The PDK used here is ASAP7 with modified .lib files: the timing, capacitance and power values were changed, while the .lef, .gds and wire RC files are unchanged. All results below are for the modified .lib, and differ from what the original PDK gives.

**config.mk**
```make
export PLATFORM = asap7
export DESIGN_NAME = seg_scan_mux
export DESIGN_NICKNAME = d
export VERILOG_FILES = /design/src/rtl/seg_scan_mux.sv
export SDC_FILE = /design/constraint.sdc
export NUM_CORES = 1
export LEC_CHECK = 0
export ABC_CLOCK_PERIOD_IN_PS = 600
export BUFFER_PORTS_ARGS = -buffer_cell BUFx2_ASAP7_75t_R
export CAP_MARGIN = 20
export CORE_MARGIN = 2
export CORE_UTILIZATION = 50
export CORNER = WC
export CTS_BUF_LIST = BUFx2_ASAP7_75t_R BUFx4_ASAP7_75t_R BUFx8_ASAP7_75t_R
export DETAILED_ROUTE_END_ITERATION = 16
export PLACE_DENSITY_LB_ADDON = 0.08
export SLEW_MARGIN = 10
export SYNTH_ARGS = -nofsm -noshare
export SYNTH_HDL_FRONTEND = slang
export SYNTH_SLANG_ARGS = --single-unit
export WC_NLDM_LIB_FILES = /design/modified/asap7sc7p5t_AO_RVT_SS_nldm_211120.lib /design/modified/asap7sc7p5t_INVBUF_RVT_SS_nldm_220122.lib /design/modified/asap7sc7p5t_OA_RVT_SS_nldm_211120.lib /design/modified/asap7sc7p5t_SIMPLE_RVT_SS_nldm_211120.lib /design/modified/asap7sc7p5t_SEQ_RVT_SS_nldm_220123.lib
```
**constraint.sdc**
```tcl
# times in ps, capacitances in fF
create_clock -name clk_50M -period 600 [get_ports clk_50M]
set_input_delay 0 -clock clk_50M [delete_from_list [all_inputs] [get_ports clk_50M]]
set_output_delay 0 -clock clk_50M [all_outputs]
set_load 3 [all_outputs]
```
**src/rtl/seg_scan_mux.sv**
```systemverilog
// Three-digit common-anode scan multiplexer: tens (BCD-decoded), ones and tenths
// digits, each slot opening with a dark blanking window, plus a frame-done pulse.
module seg_scan_mux #(
    parameter int SCAN_DIV        = 50000,
    parameter int BLANK_CYC       = 500,
    parameter bit TENS_ZERO_BLANK = 1'b1
) (
    input  logic       clk_50M,
    input  logic       rst,
    input  logic       disp_en,
    input  logic [3:0] tens,
    input  logic [6:0] out_ge,
    input  logic [6:0] out_xiao,
    input  logic       point,
    output logic [2:0] dig_sel,
    output logic [6:0] seg,
    output logic       dp,
    output logic       frame_done
);

    localparam int             CW       = $clog2(SCAN_DIV);
    localparam logic [CW-1:0]  CNT_LAST = CW'(SCAN_DIV - 1);
    localparam logic [CW-1:0]  CAP_CNT  = CW'(BLANK_CYC - 1);
    localparam logic [CW-1:0]  SHOW_CNT = CW'(BLANK_CYC);

    typedef enum logic {PH_BLANK, PH_SHOW} phase_t;
    typedef enum logic [1:0] {
        DIG_TENS   = 2'd0,
        DIG_ONES   = 2'd1,
        DIG_TENTHS = 2'd2
    } dig_t;

    logic [CW-1:0] r_cnt;
    dig_t          r_idx;
    logic [3:0]    r_snap_tens;
    logic [6:0]    r_snap_ge;
    logic [6:0]    r_snap_xiao;
    logic          r_snap_point;
    logic          r_frame_pend;
    logic [2:0]    r_dig_sel;
    logic [6:0]    r_seg;
    logic          r_dp;
    logic          r_frame_done;

    logic          w_slot_end;
    logic          w_frame_end;
    logic          w_capture;
    phase_t        w_phase;
    logic [2:0]    w_dig_sel_n;
    logic [6:0]    w_seg_n;
    logic          w_dp_n;

    // Active-high {a,b,c,d,e,f,g}; anything above 9 renders as a lone dash.
    function automatic logic [6:0] bcd_to_seg(input logic [3:0] v);
        case (v)
            4'd0:    bcd_to_seg = 7'h7E;
            4'd1:    bcd_to_seg = 7'h30;
            4'd2:    bcd_to_seg = 7'h6D;
            4'd3:    bcd_to_seg = 7'h79;
            4'd4:    bcd_to_seg = 7'h33;
            4'd5:    bcd_to_seg = 7'h5B;
            4'd6:    bcd_to_seg = 7'h5F;
            4'd7:    bcd_to_seg = 7'h70;
            4'd8:    bcd_to_seg = 7'h7F;
            4'd9:    bcd_to_seg = 7'h7B;
            default: bcd_to_seg = 7'h01;
        endcase
    endfunction

    assign w_slot_end  = (r_cnt == CNT_LAST);
    assign w_frame_end = w_slot_end && (r_idx == DIG_TENTHS);
    // Latch the inputs on the last dark cycle of the tens slot so a whole frame
    // shows one consistent value.
    assign w_capture   = (r_idx == DIG_TENS) && (r_cnt == CAP_CNT);
    assign w_phase     = (r_cnt < SHOW_CNT) ? PH_BLANK : PH_SHOW;

    // NOTE: sequential state uses non-blocking assignments so every register
    // samples pre-edge values regardless of block ordering.
    always_ff @(posedge clk_50M) begin
        if (rst) begin
            r_cnt <= '0;
            r_idx <= DIG_TENS;
        end else if (w_slot_end) begin
            r_cnt <= '0;
            case (r_idx)
                DIG_TENS:   r_idx <= DIG_ONES;
                DIG_ONES:   r_idx <= DIG_TENTHS;
                default:    r_idx <= DIG_TENS;
            endcase
        end else begin
            r_cnt <= r_cnt + CW'(1);
        end
    end

    always_ff @(posedge clk_50M) begin
        if (rst) begin
            r_snap_tens  <= '0;
            r_snap_ge    <= '0;
            r_snap_xiao  <= '0;
            r_snap_point <= 1'b0;
        end else if (w_capture) begin
            r_snap_tens  <= tens;
            r_snap_ge    <= out_ge;
            r_snap_xiao  <= out_xiao;
            r_snap_point <= point;
        end
    end

    // NOTE: every output of this block gets a default first, so no path can
    // leave a value held and infer a latch.
    always_comb begin
        w_dig_sel_n = 3'b111;
        w_seg_n     = 7'h7F;
        w_dp_n      = 1'b1;
        if (disp_en && (w_phase == PH_SHOW)) begin
            case (r_idx)
                DIG_TENS: begin
                    if (!(TENS_ZERO_BLANK && (r_snap_tens == 4'd0))) begin
                        w_dig_sel_n = 3'b110;
                        w_seg_n     = ~bcd_to_seg(r_snap_tens);
                    end
                end
                DIG_ONES: begin
                    w_dig_sel_n = 3'b101;
                    w_seg_n     = ~r_snap_ge;
                    w_dp_n      = ~r_snap_point;
                end
                DIG_TENTHS: begin
                    w_dig_sel_n = 3'b011;
                    w_seg_n     = ~r_snap_xiao;
                end
                default: ;
            endcase
        end
    end

    // frame_done is delayed one extra stage so it marks the first cycle of the
    // new frame, matching the one-cycle output latency of the digit drive.
    always_ff @(posedge clk_50M) begin
        if (rst) begin
            r_dig_sel    <= 3'b111;
            r_seg        <= 7'h7F;
            r_dp         <= 1'b1;
            r_frame_pend <= 1'b0;
            r_frame_done <= 1'b0;
        end else begin
            r_dig_sel    <= w_dig_sel_n;
            r_seg        <= w_seg_n;
            r_dp         <= w_dp_n;
            r_frame_pend <= w_frame_end;
            r_frame_done <= r_frame_pend;
        end
    end

    assign dig_sel    = r_dig_sel;
    assign seg        = r_seg;
    assign dp         = r_dp;
    assign frame_done = r_frame_done;

endmodule

```
**asap7_excerpts/config.mk**
```make
# From asap7/config.mk (excerpt)
# The design's config.mk overrides what is set with ?=.
export DONT_USE_CELLS          = *x1p*_ASAP7* *xp*_ASAP7*
export DONT_USE_CELLS          += SDF* ICG*
export IO_PLACER_H             ?= M4
export IO_PLACER_V             ?= M5
export PLACE_DENSITY ?= 0.60
export MIN_ROUTING_LAYER       ?= M2
export MIN_CLK_ROUTING_LAYER   ?= M4
export MAX_ROUTING_LAYER       ?= M7
```
**asap7_excerpts/tech.lef**
```lef
# From asap7/lef/asap7_tech_1x_201209.lef (excerpt)
LAYER M1
  TYPE ROUTING ;
  DIRECTION VERTICAL ;
  PITCH 0.036 ;
  WIDTH 0.018 ;
END M1
LAYER M2
  TYPE ROUTING ;
  DIRECTION HORIZONTAL ;
  WIDTH 0.018 ;
  PITCH 0.045 0.036 ;
END M2
LAYER M3
  TYPE ROUTING ;
  DIRECTION VERTICAL ;
  PITCH 0.036 ;
  WIDTH 0.018 ;
END M3
LAYER M4
  TYPE ROUTING ;
  DIRECTION HORIZONTAL ;
  PITCH 0.048 ;
  WIDTH 0.024 ;
END M4
LAYER M5
  TYPE ROUTING ;
  DIRECTION VERTICAL ;
  PITCH 0.048 ;
  WIDTH 0.024 ;
END M5
LAYER M6
  TYPE ROUTING ;
  DIRECTION HORIZONTAL ;
  PITCH 0.064 ;
  WIDTH 0.032 ;
END M6
LAYER M7
  TYPE ROUTING ;
  DIRECTION VERTICAL ;
  PITCH 0.064 ;
  WIDTH 0.032 ;
  TYPE ROUTING ;
  DIRECTION VERTICAL ;
END M7
# From asap7/lef/asap7sc7p5t_28_R_1x_220121a.lef (excerpt)
SITE asap7sc7p5t
  CLASS CORE ;
  SIZE 0.054 BY 0.270 ;
END asap7sc7p5t
```
**asap7_excerpts/setRC.tcl**
```tcl
# From asap7/setRC.tcl (excerpt)
# Resistance in kohm and capacitance in fF, per um of wire. Final timing uses extracted values instead.
set_layer_rc -layer M2 -resistance 4.62311E-02 -capacitance 1.84542E-01
set_layer_rc -layer M3 -resistance 3.63251E-02 -capacitance 1.53955E-01
set_layer_rc -layer M4 -resistance 2.03083E-02 -capacitance 1.89434E-01
set_layer_rc -layer M5 -resistance 1.93005E-02 -capacitance 1.71593E-01
set_layer_rc -layer M6 -resistance 1.18619E-02 -capacitance 1.76146E-01
set_layer_rc -layer M7 -resistance 1.25311E-02 -capacitance 1.47030E-01
set_wire_rc -signal -resistance 3.23151E-02 -capacitance 1.73323E-01
set_wire_rc -clock -resistance 5.13971E-02 -capacitance 1.44549E-01
```
**asap7_excerpts/modified/cells.lib**
```liberty
/* modified .lib: these are not the original PDK's values */
/* An excerpt, not the whole library; the values are the modified ones that the flow read. It holds,
   for a selection of cell families, the type with the most total area after synthesis of the first
   run. Some cells of the worst setup path after synthesis of the first run are included. Delay
   tables are given for some arcs of that path, cut to the rows and columns near its slews and
   loads. Where several tables fit an arc's edges, the slowest sets its delay; tables that set no
   delay on this path are left out. Further tables are examples, with their first few index points
   only. All files have the units and conditions of the first. Other cells, attributes and tables
   are omitted. */
/* /design/modified/asap7sc7p5t_AO_RVT_SS_nldm_211120.lib (modified) */
library (asap7sc7p5t_AO_RVT_SS_nldm_211120) {
  delay_model : table_lookup;
  capacitive_load_unit (1,ff);
  leakage_power_unit : "1pW";
  time_unit : "1ps";
  voltage_unit : "1V";
  nom_voltage : 0.63;
  lu_table_template (delay_template_7x7_x1) {
    variable_1 : input_net_transition;
    variable_2 : total_output_net_capacitance;
  }
  cell (AO21x1_ASAP7_75t_R) {
    area : 0.08748;
    leakage_power () {
      value : 2313.58;
    }
    pin (Y) {
      direction : output;
      function : "(A1 * A2) + (B)";
      max_capacitance : 46.08;
      timing () {
        related_pin : "A2";
        timing_sense : positive_unate;
        timing_type : combinational;
        cell_rise (delay_template_7x7_x1) {
          index_1 ("10, 20, 40");
          index_2 ("0.72, 1.44");
          values ( \
            "23.0942, 27.7388", \
            "26.0098, 30.6447", \
            "30.9725, 35.6503" \
          );
        }
      }
    }
    pin (A1) {
      direction : input;
      capacitance : 0.391025;
    }
    pin (A2) {
      direction : input;
      capacitance : 0.401472;
    }
    pin (B) {
      direction : input;
      capacitance : 0.402147;
    }
  }
}
/* /design/modified/asap7sc7p5t_INVBUF_RVT_SS_nldm_220122.lib (modified) */
library (asap7sc7p5t_INVBUF_RVT_SS_nldm_211120) {
  lu_table_template (delay_template_7x7_x1) {
    variable_1 : input_net_transition;
    variable_2 : total_output_net_capacitance;
  }
  power_lut_template (power_template_7x7_x1) {
    variable_1 : input_transition_time;
    variable_2 : total_output_net_capacitance;
  }
  cell (BUFx2_ASAP7_75t_R) {
    area : 0.0729;
    leakage_power () {
      value : 2659.12;
    }
    pin (Y) {
      direction : output;
      function : "A";
      max_capacitance : 92.16;
      internal_power () {
        related_pin : "A";
        rise_power (power_template_7x7_x1) {
          index_1 ("5, 10");
          index_2 ("1.44, 2.88, 5.76");
          values ( \
            "0.112286, 0.1174, 0.121403", \
            "0.110734, 0.115677, 0.119722" \
          );
        }
      }
    }
    pin (A) {
      direction : input;
      capacitance : 0.501435;
    }
  }
  cell (BUFx6f_ASAP7_75t_R) {
    area : 0.1458;
    pin (Y) {
      direction : output;
      function : "A";
      max_capacitance : 184.32;
      timing () {
        related_pin : "A";
        timing_sense : positive_unate;
        timing_type : combinational;
        cell_fall (delay_template_7x7_x1) {
          index_1 ("20, 40");
          index_2 ("2.88, 5.76");
          values ( \
            "35.4341, 39.5968", \
            "43.8972, 48.0883" \
          );
        }
      }
    }
    pin (A) {
      direction : input;
      capacitance : 1.10805;
    }
  }
  cell (INVx1_ASAP7_75t_R) {
    area : 0.04374;
    leakage_power () {
      value : 1223.38;
    }
    pin (Y) {
      direction : output;
      function : "!A";
      max_capacitance : 46.08;
    }
    pin (A) {
      direction : input;
      capacitance : 0.520889;
    }
  }
  cell (INVx8_ASAP7_75t_R) {
    area : 0.1458;
    pin (Y) {
      direction : output;
      function : "!A";
      max_capacitance : 368.64;
      timing () {
        related_pin : "A";
        timing_sense : negative_unate;
        timing_type : combinational;
        cell_fall (delay_template_7x7_x1) {
          index_1 ("20, 40");
          index_2 ("5.76, 11.52, 23.04");
          values ( \
            "14.5366, 19.1574, 27.1245", \
            "19.4856, 26.0296, 35.7935" \
          );
        }
      }
    }
    pin (A) {
      direction : input;
      capacitance : 3.8465;
    }
  }
}
/* /design/modified/asap7sc7p5t_OA_RVT_SS_nldm_211120.lib (modified) */
library (asap7sc7p5t_OA_RVT_SS_nldm_211120) {
  lu_table_template (delay_template_7x7_x1) {
    variable_1 : input_net_transition;
    variable_2 : total_output_net_capacitance;
  }
  cell (OA211x2_ASAP7_75t_R) {
    area : 0.11664;
    leakage_power () {
      value : 2514.09;
    }
    pin (Y) {
      direction : output;
      function : "(A1 * B * C) + (A2 * B * C)";
      max_capacitance : 92.16;
      timing () {
        related_pin : "C";
        timing_sense : positive_unate;
        timing_type : combinational;
        when : "(A1 * A2 * B)";
        cell_fall (delay_template_7x7_x1) {
          index_1 ("5, 10, 20");
          index_2 ("1.44, 2.88");
          values ( \
            "68.5814, 76.4113", \
            "70.5426, 78.3319", \
            "74.7172, 82.5194" \
          );
        }
      }
    }
    pin (A1) {
      direction : input;
      capacitance : 0.362014;
    }
    pin (A2) {
      direction : input;
      capacitance : 0.385122;
    }
    pin (B) {
      direction : input;
      capacitance : 0.291954;
    }
    pin (C) {
      direction : input;
      capacitance : 0.300125;
    }
  }
}
/* /design/modified/asap7sc7p5t_SIMPLE_RVT_SS_nldm_211120.lib (modified) */
library (asap7sc7p5t_SIMPLE_RVT_SS_nldm_211120) {
  lu_table_template (delay_template_7x7_x1) {
    variable_1 : input_net_transition;
    variable_2 : total_output_net_capacitance;
  }
  power_lut_template (power_template_7x7_x1) {
    variable_1 : input_transition_time;
    variable_2 : total_output_net_capacitance;
  }
  cell (AND3x1_ASAP7_75t_R) {
    area : 0.08748;
    leakage_power () {
      value : 2864.82;
    }
    pin (Y) {
      direction : output;
      function : "(A * B * C)";
      max_capacitance : 46.08;
    }
    pin (A) {
      direction : input;
      capacitance : 0.587075;
    }
    pin (B) {
      direction : input;
      capacitance : 0.546912;
    }
    pin (C) {
      direction : input;
      capacitance : 0.546067;
    }
  }
  cell (AND4x2_ASAP7_75t_R) {
    area : 0.11664;
    pin (Y) {
      direction : output;
      function : "(A * B * C * D)";
      max_capacitance : 92.16;
      timing () {
        related_pin : "D";
        timing_sense : positive_unate;
        timing_type : combinational;
        cell_rise (delay_template_7x7_x1) {
          index_1 ("10, 20, 40");
          index_2 ("1.44, 2.88");
          values ( \
            "53.9214, 61.3987", \
            "55.87, 63.3379", \
            "59.3052, 66.7886" \
          );
        }
      }
    }
    pin (A) {
      direction : input;
      capacitance : 0.590552;
    }
    pin (B) {
      direction : input;
      capacitance : 0.545855;
    }
    pin (C) {
      direction : input;
      capacitance : 0.541972;
    }
    pin (D) {
      direction : input;
      capacitance : 0.560882;
    }
  }
  cell (NAND2x1_ASAP7_75t_R) {
    area : 0.08748;
    leakage_power () {
      value : 1846.02;
    }
    pin (Y) {
      direction : output;
      function : "(!A) + (!B)";
      max_capacitance : 46.08;
      timing () {
        related_pin : "A";
        timing_sense : negative_unate;
        timing_type : combinational;
        cell_rise (delay_template_7x7_x1) {
          index_1 ("5, 10");
          index_2 ("0.72, 1.44");
          values ( \
            "14.6433, 19.2865", \
            "16.2518, 20.9348" \
          );
        }
      }
      internal_power () {
        related_pin : "B";
        rise_power (power_template_7x7_x1) {
          index_1 ("5, 10");
          index_2 ("0.72, 1.44");
          values ( \
            "0.122319, 0.126145", \
            "0.117295, 0.122086" \
          );
        }
      }
    }
    pin (A) {
      direction : input;
      capacitance : 0.869405;
    }
    pin (B) {
      direction : input;
      capacitance : 0.868977;
    }
  }
  cell (NOR2x1_ASAP7_75t_R) {
    area : 0.08748;
    leakage_power () {
      value : 1650.09;
    }
    pin (Y) {
      direction : output;
      function : "(!A * !B)";
      max_capacitance : 46.08;
      timing () {
        related_pin : "A";
        timing_sense : negative_unate;
        timing_type : combinational;
        cell_rise (delay_template_7x7_x1) {
          index_1 ("5, 10, 20");
          index_2 ("0.72, 1.44, 2.88");
          values ( \
            "11.0163, 14.6899, 21.9569", \
            "12.3057, 16.0065, 23.3033", \
            "14.5377, 18.2662, 25.6075" \
          );
        }
      }
    }
    pin (A) {
      direction : input;
      capacitance : 0.855587;
    }
    pin (B) {
      direction : input;
      capacitance : 0.869645;
    }
  }
  cell (OR3x1_ASAP7_75t_R) {
    area : 0.08748;
    leakage_power () {
      value : 1430.07;
    }
    pin (Y) {
      direction : output;
      function : "(A) + (B) + (C)";
      max_capacitance : 46.08;
    }
    pin (A) {
      direction : input;
      capacitance : 0.400901;
    }
    pin (B) {
      direction : input;
      capacitance : 0.372959;
    }
    pin (C) {
      direction : input;
      capacitance : 0.37334;
    }
  }
  cell (OR4x1_ASAP7_75t_R) {
    area : 0.10206;
    pin (Y) {
      direction : output;
      function : "(A) + (B) + (C) + (D)";
      max_capacitance : 46.08;
      timing () {
        related_pin : "C";
        timing_sense : positive_unate;
        timing_type : combinational;
        cell_fall (delay_template_7x7_x1) {
          index_1 ("10, 20");
          index_2 ("0.72, 1.44");
          values ( \
            "46.0337, 51.1482", \
            "47.5475, 52.6562" \
          );
        }
      }
    }
    pin (A) {
      direction : input;
      capacitance : 0.404411;
    }
    pin (B) {
      direction : input;
      capacitance : 0.372212;
    }
    pin (C) {
      direction : input;
      capacitance : 0.369273;
    }
    pin (D) {
      direction : input;
      capacitance : 0.383211;
    }
  }
  cell (XOR2x2_ASAP7_75t_R) {
    area : 0.16038;
    leakage_power () {
      value : 6583.06;
    }
    pin (Y) {
      direction : output;
      function : "(A * !B) + (!A * B)";
      max_capacitance : 92.16;
      timing () {
        related_pin : "A";
        timing_sense : positive_unate;
        timing_type : combinational;
        when : "!B";
        cell_rise (delay_template_7x7_x1) {
          index_1 ("5, 10");
          index_2 ("1.44, 2.88, 5.76");
          values ( \
            "34.6644, 41.0715, 52.111", \
            "36.1929, 42.5863, 53.618" \
          );
        }
      }
    }
    pin (A) {
      direction : input;
      capacitance : 0.787947;
    }
    pin (B) {
      direction : input;
      capacitance : 0.838075;
    }
  }
}
/* /design/modified/asap7sc7p5t_SEQ_RVT_SS_nldm_220123.lib (modified) */
library (asap7sc7p5t_SEQ_RVT_SS_nldm_220123) {
  lu_table_template (delay_template_7x7) {
    variable_1 : input_net_transition;
    variable_2 : total_output_net_capacitance;
  }
  power_lut_template (passive_power_template_7x1) {
    variable_1 : input_transition_time;
  }
  cell (DFFHQNx1_ASAP7_75t_R) {
    area : 0.2916;
    leakage_power () {
      value : 5729.8;
    }
    pin (QN) {
      direction : output;
      function : "IQN";
      max_capacitance : 46.08;
      timing () {
        related_pin : "CLK";
        timing_sense : non_unate;
        timing_type : rising_edge;
        cell_rise (delay_template_7x7) {
          index_1 ("5, 10");
          index_2 ("2.88, 5.76, 11.52");
          values ( \
            "83.704, 103.549, 139.268", \
            "85.4032, 105.244, 140.966" \
          );
        }
      }
    }
    pin (CLK) {
      direction : input;
      capacitance : 0.410907;
      internal_power () {
        when : "(!D * !QN)";
        fall_power (passive_power_template_7x1) {
          index_1 ("5, 10");
          values ( \
            "0.34299, 0.341391" \
          );
        }
      }
    }
    pin (D) {
      direction : input;
      capacitance : 0.482748;
    }
    ff (IQN,IQNN) {
      clocked_on : "CLK";
      next_state : "!D";
    }
  }
}
```
The following results are with the modified .lib, not the original.
== Word level (Yosys, flattened, before mapping) ==
Memory sizes are Yosys's and may differ from the RTL's. A register that Yosys moved wholly into a read port is not among the register bits.
Index checks and enable logic that the tools add are counted.
Word-level totals
  register bits: 50
  bits in latches: 0
  memory bits (read-only): 112
  memory bits (writable): 0
  input bits: 22
  memories: 1
  word-level logic and storage cells: 43
  output and inout bits: 12
Cells by class
  reduce and logical (&&, ||, !) cells: 8
  divide/modulo/power cells: 0
  $lt $le $gt $ge: 1
  equal/unequal tests: 4
  add/subtract/negate cells: 1
  muxes and demuxes: 11
  bitwise gates (word level): 6
  multipliers: 0
  shift operators: 0
Memory list
  (no name shown): words 16, bits a word 7, rd ports 1, clocked after Yosys merged registers in 1, wr ports 0, line 55  | case (v)
Operator list (count)
  $mux W7: 4
  $not A7 Y7: 3
  $pmux W7 S3: 1
  $add A16 B1 Y16 const B: 1
  $eq A16 B16 Y1 const B: 1
  $eq A16 B9 Y1 const B: 1
  $lt A16 B9 Y1 const B: 1
  $pmux W3 S3: 1
  $mux W4: 2
  $logic_not A4 Y1: 1
  $pmux W2 S2: 1
  $reduce_or A2 Y1: 2
  $logic_and A1 B1 Y1: 3
  $not A1 Y1: 3
  $reduce_or A3 Y1: 1
  $eq A2 B1 Y1 const B: 1
  $eq A2 B2 Y1 const B: 1
  $logic_not A2 Y1: 1
  $mux W1: 2

== Logic depth before layout (Yosys ltp) ==
Gate-level depths: netlist of the first run.
  word-level depth: 7
  depth in mapped cells: 10

== Worst setup path after synthesis of the first run ==
OpenSTA, ideal clock, no wires.
  path type: register to register
  start: reg r_cnt[2]
  end: reg (tool-made name)
  setup slack: 117.5 ps
  stages on the path, launching flop included: 10
  arrival: 474.6 ps
  path buffers: 2
  data required time: 592.0 ps
  library setup time: 8.0 ps
  cells stage by stage: DFFHQNx1 -> AND4x1 -> AND4x2 -> AO21x1 -> OA21x2 -> BUFx6f -> INVx8 -> OR4x1 -> OA211x2 -> BUFx6f
RTL lines
  from (decl): line 33  | logic [CW-1:0] r_cnt;
  from (signal assigned): line 91  | r_cnt <= r_cnt + CW'(1);

== The excerpt's cells in the synthesized netlist of the first run ==
Cells by type
  DFFHQNx1: count 57, area of all instances 16.621 um2
  BUFx2: count 42, area of all instances 3.062 um2
  NAND2x1: count 35, area of all instances 3.062 um2
  OA211x2: count 18, area of all instances 2.100 um2
  OR3x1: count 18, area of all instances 1.575 um2
  AND3x1: count 15, area of all instances 1.312 um2
  AO21x1: count 15, area of all instances 1.312 um2
  XOR2x2: count 5, area of all instances 0.802 um2
  NOR2x1: count 9, area of all instances 0.787 um2
  INVx1: count 15, area of all instances 0.656 um2
  BUFx6f: count 4, area of all instances 0.583 um2
  OR4x1: count 4, area of all instances 0.408 um2
  AND4x2: count 2, area of all instances 0.233 um2
  INVx8: count 1, area of all instances 0.146 um2
  other types (13): count 50, area of all instances 5.365 um2
  total: count 290, area of all instances 38.025 um2

== Cell delays on the worst setup path before layout of the first run ==
OpenSTA, ideal clock, no wires.
Start of the path
  path type: register to register
  clock arrival at the launching flip-flop: 0.0 ps
Arc by arc
  DFFHQNx1: timing arc CLK -> QN, transitions rise -> rise, input transition 0.0 ps, load 3.03 fF, cell delay 83.0 ps, arrival at the output 83.0 ps
  AND4x1: timing arc A -> Y, transitions rise -> rise, input transition 57.2 ps, load 1.43 fF, cell delay 59.6 ps, arrival at the output 142.6 ps
  AND4x2: timing arc D -> Y, transitions rise -> rise, input transition 33.9 ps, load 1.61 fF, cell delay 59.1 ps, arrival at the output 201.7 ps
  AO21x1: timing arc A2 -> Y, transitions rise -> rise, input transition 27.8 ps, load 0.43 fF, cell delay 26.0 ps, arrival at the output 227.8 ps
  OA21x2: timing arc B -> Y, transitions rise -> rise, input transition 12.2 ps, load 1.11 fF, cell delay 39.6 ps, arrival at the output 267.4 ps
  BUFx6f: timing arc A -> Y, transitions rise -> rise, input transition 21.0 ps, load 8.43 fF, cell delay 40.9 ps, arrival at the output 308.3 ps
  INVx8: timing arc A -> Y, transitions rise -> fall, input transition 32.2 ps, load 1.93 fF, cell delay 13.7 ps, arrival at the output 322.0 ps
  OR4x1: timing arc C -> Y, transitions fall -> fall, input transition 12.4 ps, load 0.58 fF, cell delay 45.4 ps, arrival at the output 367.5 ps
  OA211x2: timing arc C -> Y, transitions fall -> fall, input transition 17.0 ps, load 1.11 fF, cell delay 71.7 ps, arrival at the output 439.1 ps
  BUFx6f: timing arc A -> Y, transitions fall -> fall, input transition 28.3 ps, load 0.48 fF, cell delay 35.5 ps, arrival at the output 474.6 ps
At the end point
  arrival: 474.6 ps
  data required time: 592.0 ps
  setup slack: 117.5 ps

The following results are with the modified .lib, not the original.
==> metrics.txt, run 1 <==
outcome=completed; CP max FO=16; Fin Clk Skew=10.5 ps; Syn Inst Count=290; Final Cycle Share=around 86%; Area Overhead vs Synth=13.2%; Syn Area/Cell=between 0.1 and 0.15 um^2; LEAKAGE=between 800 and 900 nW; post-synthesis sequential area ratio=43.7%; worst hold path class=in2reg; post-synth cell types=27; worst path required time=705 ps; share of layout cells above drive strength 1=around 43%; largest net degree at the start of global routing=22; FMAX=1940 MHz; Total GRT Usage=4.87%; YS warnings=1; vias in the first global route=2311; # diodes=0; Root Buffer=BUFx2; final-report setup violation count=0; critical path, cell by cell=AND3x1 -> NAND2x1 -> OR3x1 -> OA21x2 -> INVx8 -> OR4x1 -> OA211x2; worst skew pair latency=~110 ps; DRT iter0 DRCs=57; endpoints failing hold=0; Peak VDD IR=between 0.7 and 0.8 mV; DRC viols=0; Synth Net Count=312; simple-gate share of the synthesized area=24.9%; crit path kind=reg2reg; CTS buffer count=9; Power Density=between 2000 and 3000 nW/um^2; most frequent cells in the layout=BUFx2, DFFHQNx1, NAND2x1, OR3x1, OA211x2; Final WS setup=85.6 ps; Initial Util=52.6%; TritonRoute pass-1 iters=3; CP Data Arrival Time=around 620 ps; RD Place Congestion=0.535; Reg clk slew, reported paths=56 ps; xor-xnor portion of the synthesized cell area=2.57%; drt total wl=637 um; maxcap violations=0; compound-cell area share of the yosys netlist=16.6%; worst-margin pin slew=198 ps; post-route antenna net violation count=0; die extent in y=12.7 um; core outline area=72.3 um^2; M4 wire length=44 um; Crit. End Element=flop; commonest non-fill, non-tap cell in the layout=BUFx2; post-detail-place hpwl=451 um; M2 WL=between 200 and 300 um; vias per cell=between 6 and 7; number of fill cells in the layout=401; Clock Sink Count=57; Clock Path Buffers=2; R2R setup slack=about 86 ps; I/O pin total=34; setup TNS=0 ps; max_slew headroom=between 30% and 40%; global-route wire length before repair=1040 um; overflow left after global routing=0; CTS tree=done; slowest CP cell=OA21x2; M3 WL post-DR=291 um; pins over their slew limit=0; Adder-Cell Fraction of Synth Area=0%; die area=162 um^2; CP peak stage delay=113 ps; Place WS=approximately 98 ps; Die Wd=12.7 um; Final Critical Period=514 ps; setup bufs post-CTS=0; RSZ-0062 raised after global routing=false; H-tree depth=3; #FFs+latches synth=57; row cnt=31; CP Launch Type=flop; main combinational cell family by area after synthesis=simple AND/OR/NAND/NOR gates; average routed wire per standard cell=1.60 um; input/output buffers=33; synthesized cell area=38.0 um^2; NumNets Final=354; via count=2456
-- through the flow --
step                cell area, um^2  hold slack, ps  utilization, %  power [mW]  instances
finish                         43.0            4.48            59.5       0.122        399
global route                   43.0           0.588            59.5       0.126        399
CTS                            43.0           0.438            59.4       0.122        398
detailed placement             38.9            36.4            53.8      0.0756        343
global placement               38.9            36.8            53.8      0.0755        343
floorplan                      38.0           -8.40               -      0.0735        290
-- path summary, 6_finish.rpt --
check,start,to,depth (start not counted)
hold reg to reg,r_snap_point$_SDFFE_PP0P_,dp$_SDFF_PP1_,1
setup reg to reg,r_cnt[9]$_SDFF_PP0_,flop,7
hold / removal,disp_en,seg[5]$_SDFF_PP1_,5
setup / recovery,r_cnt[9]$_SDFF_PP0_,flop,7
-- power breakdown --
part           total, mW  leakage [nW]  switching, mW  internal (mW)
registers         0.0679           287       0.000621         0.0670
logic            0.00751           574        0.00281        0.00413
clock network     0.0461          24.9         0.0288         0.0173
total              0.122           886         0.0322         0.0885
-- cell usage after synthesis --
| library cell | instances | area share (%) |
|---|---|---|
| DFFHQNx1 | 57 | 44 |
| BUFx2 | 42 | 8.1 |
| NAND2x1 | 35 | 8.1 |
| OA211x2 | 18 | 5.5 |
| OR3x1 | 18 | 4.1 |
| AND3x1 | 15 | 3.5 |
| AO21x1 | 15 | 3.5 |
| INVx1 | 15 | 1.7 |
| NOR2x1 | 9 | 2.1 |
| OR2x2 | 9 | 2.1 |
| AND2x2 | 7 | 1.6 |
| OA21x2 | 7 | 1.9 |
| OAI21x1 | 7 | 2.1 |
| OAI22x1 | 7 | 2.7 |
| XOR2x2 | 5 | 2.1 |
| BUFx6f | 4 | 1.5 |
| OR4x1 | 4 | 1.1 |
| AND4x1 | 3 | 0.81 |
| INVx2 | 3 | 0.46 |
| AND4x2 | 2 | 0.61 |
| AOI21x1 | 2 | 0.61 |
| AND5x1 | 1 | 0.31 |
| AO22x1 | 1 | 0.35 |
| INVx8 | 1 | 0.38 |
| NAND3x1 | 1 | 0.42 |
| OR5x1 | 1 | 0.31 |
| XNOR2x1 | 1 | 0.46 |
-- critical path, delay by kind of cell, from the launching register on --
family	cells	cell delay, ps
buffers and inverters	1	22
AO/OA/AOI/OAI	2	182
flip-flops	1	108
AND/OR/NAND/NOR	4	192
-- layout make-up --
type,count,area [um^2],area share (%)
multi-input cells,168,16.8,39.0
clock buffers,13,1.05,2.44
flip-flops and latches,57,16.6,38.6
repair buffers,77,5.61,13.0
well taps,62,1.81,4.20
inverters,19,0.977,2.27
clock inverters,3,0.190,0.440
-- kinds of logic (layout without fill, tap and decap cells) --
| kind of cell | count (synthesis) | in the layout |
|---|---|---|
| flops | 57 | 57 |
| buf+inv | 65 | 112 |
| xor+xnor | 6 | 6 |
| simple gates | 105 | 105 |
| compound gates | 57 | 57 |
-- routing by layer --
| metal | global-route usage, % | part of all wire (%) | vias to the layer above |
|---|---|---|---|
| M4 | 1.84 | 6.9 | 34 |
| M6 | 0 | 0 | 0 |
| M1 | - | - | 1031 |
| M7 | 0 | 0 | - |
| M5 | 2.19 | 4.4 | 0 |
| M3 | 9.03 | 46 | 110 |
| M2 | 10.8 | 43 | 1281 |
-- repair_timing --
item | 4_1_cts | 5_1_grt
endpoints found under the setup margin | 0 | 0
endpoints found under the hold margin | 48 | 1
resized for setup | 0 | 0
hold buffers | 39 | 1
Note: power is estimated with default switching activity, not from simulation.
==> run 2, diff against run 1 <==
CORE_ASPECT_RATIO = 0.9   (was unset)
The following results are with the modified .lib, not the original.
==> metrics.txt, run 2 (same netlist as run 1, synthesis figures left out) <==
vias per cell=6.11 (was 6.16); placed cells=341 (was 343); Die Wd=13.2 um (was 12.7 um); worst setup path start=r_cnt[12]$_SDFF_PP0_ (was r_cnt[9]$_SDFF_PP0_); crit path kind=reg2reg (unchanged); maxcap violations=0 (unchanged); LEAKAGE=888 nW (was 886 nW); FMAX=2090 MHz (was 1940 MHz); commonest non-fill, non-tap cell in the layout=BUFx2 (unchanged); final-report setup violation count=0 (unchanged); R2R setup slack=122 ps (was 86 ps); reg2reg path depth=6 (was 7); slowest CP cell=BUFx2 (was OA21x2); input/output buffers=33 (unchanged); NumNets Final=354 (unchanged); Fin Clk Skew=10.6 ps (was 10.5 ps); DP Area=38.8 um^2 (was 38.9 um^2); most frequent cells in the layout=BUFx2, DFFHQNx1, NAND2x1, OR3x1, OA211x2 (unchanged); via count=2414 (was 2456); core outline area=73.9 um^2 (was 72.3 um^2); # diodes=0 (unchanged); TritonRoute pass-1 iters=4 (was 3); overflow left after global routing=0 (unchanged); Hold Startpoint=disp_en (unchanged); worst hold path class=in2reg (unchanged); Total GRT Usage=4.94% (was 4.87%); worst path required time=690 ps (was 705 ps); Critical R2R Capture=r_snap_ge[6]$_SDFFE_PP0P_; CP Launch Type=flop (unchanged); CTS tree=done (unchanged); Peak VDD IR=0.879 mV (was 0.777 mV); Initial Util=51.4% (was 52.6%); Crit. End Element=flop (unchanged); worst-margin pin slew=221 ps (was 198 ps); number of fill cells in the layout=402 (was 401); vias in the first global route=2307 (was 2311); PostCTS Resize Cnt=0 (unchanged); Final WS setup=122 ps (was 85.6 ps); Power Density=2840 nW/um^2 (was 2830 nW/um^2); CTS buffer count=9 (unchanged); setup bufs post-CTS=0 (unchanged); reg2reg start=r_cnt[12]$_SDFF_PP0_ (was r_cnt[9]$_SDFF_PP0_); worst hold slack=6.69 ps (was 4.48 ps); pins over their slew limit=0 (unchanged); post-detail-place hpwl=459 um (was 451 um); average routed wire per standard cell=1.62 um (was 1.60 um); die area=162 um^2 (about the same); endpoints failing hold=0 (unchanged); largest net degree at the start of global routing=31 (was 22); DRT iter0 DRCs=98 (was 57); global-route wire length before repair=1060 um (was 1040 um); CP Data Arrival Time=567 ps (was 620 ps); max_slew headroom=31.0% (was 38.2%); Worst Setup EP=r_snap_ge[6]$_SDFFE_PP0P_; setup TNS=0 ps (unchanged); Place WS=134 ps (was 98.4 ps); Final Critical Period=478 ps (was 514 ps); drt total wl=640 um (was 637 um); I/O pin total=34 (unchanged); die extent in y=12.3 um (was 12.7 um); H-tree depth=3 (unchanged); critical path, cell by cell=AND4x2 -> NAND2x1 -> OR3x1 -> BUFx2 -> NAND2x1 -> OA211x2 (was AND3x1 -> NAND2x1 -> OR3x1 -> OA21x2 -> INVx8 -> OR4x1 -> OA211x2); worst skew pair latency=114 ps (was 113 ps); CP peak stage delay=114 ps (was 113 ps); row cnt=30 (was 31); Non-Filler Instances=395 (was 399); post-route antenna net violation count=0 (unchanged); RD Place Congestion=0.522 (was 0.535); Clock Sink Count=57 (unchanged); outcome=completed (unchanged); CP max FO=30 (was 16); RSZ-0062 raised after global routing=false (unchanged); Root Buffer=BUFx2 (unchanged); Final Instance Area=43.0 um^2 (about the same); Clock Path Buffers=2 (unchanged); Crit path top cell by count=NAND2x1; Area Overhead vs Synth=13.0% (was 13.2%); Reg clk slew, reported paths=54 ps (was 56 ps); share of layout cells above drive strength 1=42.7% (was 43.0%); DRC viols=0 (unchanged); Final Cycle Share=79.6% (was 85.7%)
-- run 2: cell count changes in the layout (fill, tap and decap cells not counted) --
| cell | before | now |
|---|---|---|
| INVx3 | 1 | 0 |
| INVx4 | 0 | 1 |
| BUFx8 | 1 | 2 |
| BUFx2 | 89 | 86 |
-- run 2: what timing repair did --
action,4_1_cts,5_1_grt
hold buffers,40,0
setup endpoints to repair,0,0
endpoints found under the hold margin,48,0
-- run 2: metal layers --
metal / wire (um) / vias to the layer above / share of wire [%] / global-route usage [%]
M1: - / 1030 / - / -
M2: 300 / 1280 / 47 / 11.8
M3: 269 / 81 / 42 / 8.26
M4: 46 / 23 / 7.2 / 2.33
M5: 24 / 0 / 3.8 / 1.99
M6: 0 / 0 / 0 / 0
M7: 0 / - / 0 / 0
-- run 2: worst min path at each step --
| stage | depth (start not counted) | slack [ps] | endpoint |
|---|---|---|---|
| 2_1_floorplan | 1 | -8 | frame_done$_SDFF_PP0_ |
| 3_3_place_gp | 2 | 40 | frame_done$_SDFF_PP0_ |
| 3_5_place_dp | 2 | 41 | frame_done$_SDFF_PP0_ |
| 4_1_cts | 5 | 3 | r_snap_tens[0]$_SDFFE_PP0P_ |
| 5_1_grt | 5 | 2 | r_snap_tens[3]$_SDFFE_PP0P_ |
| 6_report | 5 | 7 | seg[5]$_SDFF_PP1_ |
-- run 2: metrics by stage --
stage / total power, mW / utilization (%)
after floorplan: 0.0735 / -
after global placement: 0.0756 / 52.5
after detailed placement: 0.0756 / 52.5
after CTS: 0.123 / 58.1
after global routing: 0.126 / 58.1
final: 0.122 / 58.1
-- run 2: cell type report --
class	count	area [um^2]	share of cell area, %
multi-input cells	168	16.8	39.1
flip-flops and latches	57	16.6	38.7
repair buffers	77	5.61	13.1
well taps	60	1.75	4.07
clock buffers	11	1.01	2.34
inverters	19	0.977	2.27
clock inverters	3	0.204	0.475
-- run 2: critical path, delay by kind of cell, from the launching register on --
kind            cells  cell delay (ps)
buf+inv             1              114
simple gates        4              182
flops               1               94
compound gates      1               56
-- run 2: where the power goes --
part           leakage [nW]  internal (mW)  switching (mW)
registers               287         0.0670        0.000596
logic                   575        0.00407         0.00284
clock network          26.2         0.0180          0.0288
total                   888         0.0891          0.0322
